File: src/rtl/loop_ctrl.sv
// Loop-bracket controller: resolves '[' / ']' PC redirection with a return-address
// stack and squashes instructions while skipping forward over a zero-cell loop.
module loop_ctrl #(
    parameter int PW    = 8,
    parameter int DEPTH = 16,
    parameter int NW    = 8
) (
    input  logic                       clk,
    input  logic                       reset,
    input  logic                       instr_valid,
    input  logic                       is_open,
    input  logic                       is_close,
    input  logic                       cell_zero,
    input  logic [PW-1:0]              pc,
    output logic                       pc_load,
    output logic [PW-1:0]              pc_target,
    output logic                       bubble,
    output logic                       skipping,
    output logic [$clog2(DEPTH):0]     depth,
    output logic                       err,
    output logic [1:0]                 err_code,
    output logic [1:0]                 dbg_state,
    output logic [NW-1:0]              dbg_nest
);
    localparam int AW = $clog2(DEPTH);
    localparam int DW = AW + 1;

    localparam logic [1:0] ST_RUN  = 2'd0;
    localparam logic [1:0] ST_SKIP = 2'd1;
    localparam logic [1:0] ST_ERR  = 2'd2;

    localparam logic [1:0] CODE_OVF = 2'b01;
    localparam logic [1:0] CODE_UNF = 2'b10;
    localparam logic [1:0] CODE_DEC = 2'b11;

    logic [1:0]    state, state_n;
    logic [NW-1:0] nest, nest_n;
    logic [DW-1:0] sp, sp_n;
    logic [1:0]    code, code_n;
    logic          push;
    logic [PW-1:0] stack [DEPTH];
    logic [AW-1:0] top_idx;

    // sp counts entries; the low bits wrap so a full stack still indexes its top.
    assign top_idx   = sp[AW-1:0] - AW'(1);
    assign pc_target = (sp != '0) ? stack[top_idx] : '0;

    always_comb begin
        state_n = state;
        nest_n  = nest;
        sp_n    = sp;
        code_n  = code;
        push    = 1'b0;
        pc_load = 1'b0;
        bubble  = (state != ST_RUN);
        case (state)
            ST_RUN: begin
                if (instr_valid) begin
                    if (is_open && is_close) begin
                        state_n = ST_ERR;
                        code_n  = CODE_DEC;
                    end else if (is_close) begin
                        if (sp == '0) begin
                            state_n = ST_ERR;
                            code_n  = CODE_UNF;
                        end else if (cell_zero) begin
                            sp_n = sp - DW'(1);
                        end else begin
                            pc_load = 1'b1;
                        end
                    end else if (is_open) begin
                        if (cell_zero) begin
                            nest_n  = NW'(1);
                            state_n = ST_SKIP;
                        end else if (sp == DW'(DEPTH)) begin
                            state_n = ST_ERR;
                            code_n  = CODE_OVF;
                        end else begin
                            push = 1'b1;
                            sp_n = sp + DW'(1);
                        end
                    end
                end
            end
            ST_SKIP: begin
                // Bracket matching only; cell value and stack are irrelevant here.
                if (instr_valid) begin
                    if (is_open && is_close) begin
                        state_n = ST_ERR;
                        code_n  = CODE_DEC;
                    end else if (is_open) begin
                        if (&nest) begin
                            state_n = ST_ERR;
                            code_n  = CODE_OVF;
                        end else begin
                            nest_n = nest + NW'(1);
                        end
                    end else if (is_close) begin
                        nest_n = nest - NW'(1);
                        if (nest == NW'(1)) state_n = ST_RUN;
                    end
                end
            end
            ST_ERR: begin
            end
            default: begin
                state_n = ST_ERR;
                code_n  = CODE_DEC;
            end
        endcase
    end

    always_ff @(posedge clk or negedge reset) begin
        if (!reset) begin
            state <= ST_RUN;
            nest  <= '0;
            sp    <= '0;
            code  <= 2'b00;
        end else begin
            state <= state_n;
            nest  <= nest_n;
            sp    <= sp_n;
            code  <= code_n;
        end
    end

    always_ff @(posedge clk) begin
        if (push) stack[sp[AW-1:0]] <= pc + PW'(1);
    end

    assign skipping  = (state == ST_SKIP);
    assign err       = (state == ST_ERR);
    assign err_code  = code;
    assign depth     = sp;
    assign dbg_state = state;
    assign dbg_nest  = nest;
endmodule

File: config.mk
export PLATFORM = ihp-sg13g2
export DESIGN_NAME = loop_ctrl
export DESIGN_NICKNAME = d
export VERILOG_FILES = /design/src/rtl/loop_ctrl.sv
export SDC_FILE = /design/constraint.sdc
export NUM_CORES = 1
export LEC_CHECK = 0
export BUFFER_PORTS_ARGS = -buffer_cell sg13g2_buf_2
export CAP_MARGIN = 5
export CELL_PAD_IN_SITES_DETAIL_PLACEMENT = 1
export CELL_PAD_IN_SITES_GLOBAL_PLACEMENT = 1
export CORE_UTILIZATION = 52
export CTS_CLUSTER_DIAMETER = 40
export CTS_CLUSTER_SIZE = 4
export DETAILED_ROUTE_END_ITERATION = 8
export HOLD_SLACK_MARGIN = 0.06
export PLACE_DENSITY = 0.86
export SLEW_MARGIN = 20
export SYNTH_ARGS = -nofsm -noshare
export SYNTH_HDL_FRONTEND = slang
export SYNTH_SLANG_ARGS = --single-unit
File: constraint.sdc
create_clock -name clk -period 1.37 [get_ports clk]
set_input_delay 0.137 -clock clk [delete_from_list [all_inputs] [get_ports clk]]
set_output_delay 0.137 -clock clk [all_outputs]
set_load 0.005 [all_outputs]
==> summary.txt <==
Cells and area
  • Nets: 853
  • Post-layout util: 0.6714
  • Share of layout cells above drive strength 1: 0.2113
  • Synthesis-to-layout area growth: 27.11%
  • Fin area: 17090 um2
  • Fillers: 1417
  • Ant. Diodes: 0
  • Leading cell types in the layout, fill and taps excluded: dfrbpq_1, mux2_1, tiehi, buf_2, buf_8
  • Commonest non-fill, non-tap cell in the layout: dfrbpq_1

Detailed routing
  • Metal4 routed WL: 1.215 mm
  • Routed wire length: 31.63 mm
  • TritonRoute pass-1 iters: 5
  • Metal3 wire length: 11.83 mm
  • Wire length per cell: 37.12 um
  • Via count: 5604
  • Via density: 6.577
  • Antenna Nets Post-Route: 0
  • Top routing layer used: Metal5
  • Initial drt markers: 386
  • # DRC: 0
  • Metal2 Routed Length: 18.51 mm

CTS
  • CTS tree: built
  • H-tree depth: 5
  • Reg clk slew, reported paths: 30 ps
  • CTS buffer count: 49
  • Sink Count: 145
  • CTS root buf: buf_8
  • Clock latency on the worst-skew pair: 380 ps
  • CTS Buffer Depth: 3

STA
  • Worst Tran Pin Value: 420.2 ps
  • Fmax: 0.5359 GHz
  • Setup Skew: 9.509 ps
  • Worst hold slack: 120.7 ps
  • Slew HR: 0.8324
  • Minimum clock period: 1866 ps
  • RSZ-0062 raised after global routing: yes
  • Final cycle utilization of the critical path: 1.362
  • Setup ws final: -496.0 ps
  • Endpoints failing hold: 0
  • Max-fanout violation count: 1
  • Slew Viols, Final: 0
  • Final setup vio count: 9

Global routing
  • Vias in the first global route: 5652
  • Largest net degree at the start of global routing: 17
  • Remaining Overflow, GRT: 0
  • Initial antenna violation count: 0
  • Global-route wire length before repair: 43.74 mm
  • GRT Overall Usage: 0.1016

Power and ir drop
  • Tot Pwr: 15620 uW
  • Sequential Power Share: 0.417
  • Comb pwr share: 0.257
  • Clock power share: 0.327
  • Pleak: 0.5667 uW
  • P_int: 12100 uW
  • PwrDens: 913.8 nW/um2
  • Switching pwr: 3515 uW
  • Sw frac: 0.2251
  • Worst vdd ir: 10.85 mV

Worst setup path
  • CP startpoint kind: flip-flop
  • WP data required: 1230 ps
  • CP arrival: 1730 ps
  • Max Fanout on Critical Path: 8
  • R2r setup slk: 0 ps
  • Critical path type: reg -> out
  • Crit end category: primary output

Place
  • Port Buffers: 42
  • Post-place instance area: 14950 um2
  • Post-Place Setup Slack: -26.91 ps
  • Hpwl dp: 18.78 mm
  • Placer Congestion: 0.4788

Logic synthesis
  • Mapped Avg Cell Area: 23.92 um2
  • Post-synth top area share: 0.5284
  • Register area share after synthesis: 0.5284
  • Yosys warnings: 1
  • Synth top area cells: dfrbpq_1, mux2_1, mux4_1
  • Flops & latches, synth: 145
  • Synthesized instance count: 562
  • Distinct cells, synth: 35
  • Synth Cell Area: 13440 um2
  • Most used DFF post-synth: dfrbpq_1
  • Synth area leader: dfrbpq_1

Min path
  • Hold Path Class: in -> reg

Floorplanning
  • IO Pins: 43
  • FP Rows: 42
  • Die area: 38340 um2
  • Width of the chip: 195.8 um
  • Die Height: 195.8 um
  • Starting density of the core: 0.5282
  • Tap cells: 0
  • Core area: 25450 um2

Run status
  • Violated checks: fanout limit, setup timing
  • Outcome: complete, but fails checks

Run
  • Max Cap Violations: 0
[critical path, cell delays in order (launching register included)]
cell,delay (ps)
dfrbpq_2,210
nor3_2,130
xnor2_1,240
buf_8,150
buf_16,80
mux2_1,190
a22oi_1,190
inv_2,70
buf_2,90
[state kept, by name, indices dropped and copies added, names as in the netlist]
register,flops
dbg_nest,8
dbg_state,2
depth,5
err_code,2
stack,128
[power by group through the flow]
stage / Clock (uW) / Sequential [uW] / Combinational (uW)
5_1_grt: 5330 / 6540 / 4220
6_report: 5100 / 6510 / 4010
3_3_place_gp: 0 / 6480 / 3160
4_1_cts: 5080 / 6490 / 3710
3_5_place_dp: 0 / 6510 / 3220
2_1_floorplan: 0 / 6430 / 2450
[cells in the mapped netlist (all sizes together) (7+ instances only)]
cell / count
a21o: 9
nor2: 18
inv: 14
mux2: 138
nand3: 9
a21oi: 13
mux4: 32
xnor2: 10
o21ai: 22
dfrbpq: 145
buf: 50
nor2b: 14
a22oi: 11
nor3: 8
nand4: 7
nand2: 20
nand2b: 8
nor4: 11
[worst paths after layout]
kind,start,end,depth (start not counted)
min in group asynchronous,reset,dbg_nest[0]$_DFFE_PN0P_,2
worst max-delay path,depth[0]$_DFFE_PN0P_,pc_target[0],8
worst min-delay path,pc[3],stack[10][3]$_DFFE_PP_,3
worst min register to register,stack[4][0]$_DFFE_PP_,stack[4][0]$_DFFE_PP_,1
max in group asynchronous,reset,err_code[0]$_DFFE_PN0P_,3
worst max register to register,depth[0]$_DFFE_PN0P_,err_code[0]$_DFFE_PN0P_,8
[kinds of logic (layout without fill, tap and decap cells)]
logic type / Yosys count / in the layout / synth area share
flops: 145 / 145 / 0.5284
buf+inv: 64 / 227 / 0.05641
other cells: 1 / 128 / 0.0005398
xor+xnor: 15 / 15 / 0.01619
simple gates: 110 / 110 / 0.07841
compound gates: 57 / 57 / 0.04316
mux: 170 / 170 / 0.2769
[stage by stage]
stage          std cells  setup TNS [ps]
6_report             852           -2685
5_1_grt              852           -5419
4_1_cts              842           -2103
3_5_place_dp         764          -329.1
3_3_place_gp         764               0
2_1_floorplan        689               0
[metal layers]
metal   vias up  global-route usage
Metal1     2635                   -
Metal2     2787              0.2869
Metal3      175              0.1359
Metal4        7            0.001390
Metal5        -                   0
[timing repair]
action	4_1_cts	5_1_grt
hold buffers	2	0
pin swaps	14	10
resized for setup	37	26
endpoints found under the hold margin	4	0
setup buffers	14	13
setup endpoints to repair	34	98
[layout make-up]
cell class | instances | area, um2 | share of cell area
clock inverter | 15 | 81.65 | 0.004778
tie | 128 | 929.0 | 0.05436
multi-input combinational | 352 | 5659 | 0.3311
sequential | 145 | 7111 | 0.4161
inverter | 14 | 85.28 | 0.004990
timing repair buffer | 149 | 1720 | 0.1006
clock buffer | 49 | 1504 | 0.08801
Power figures use the tool's default switching activity.
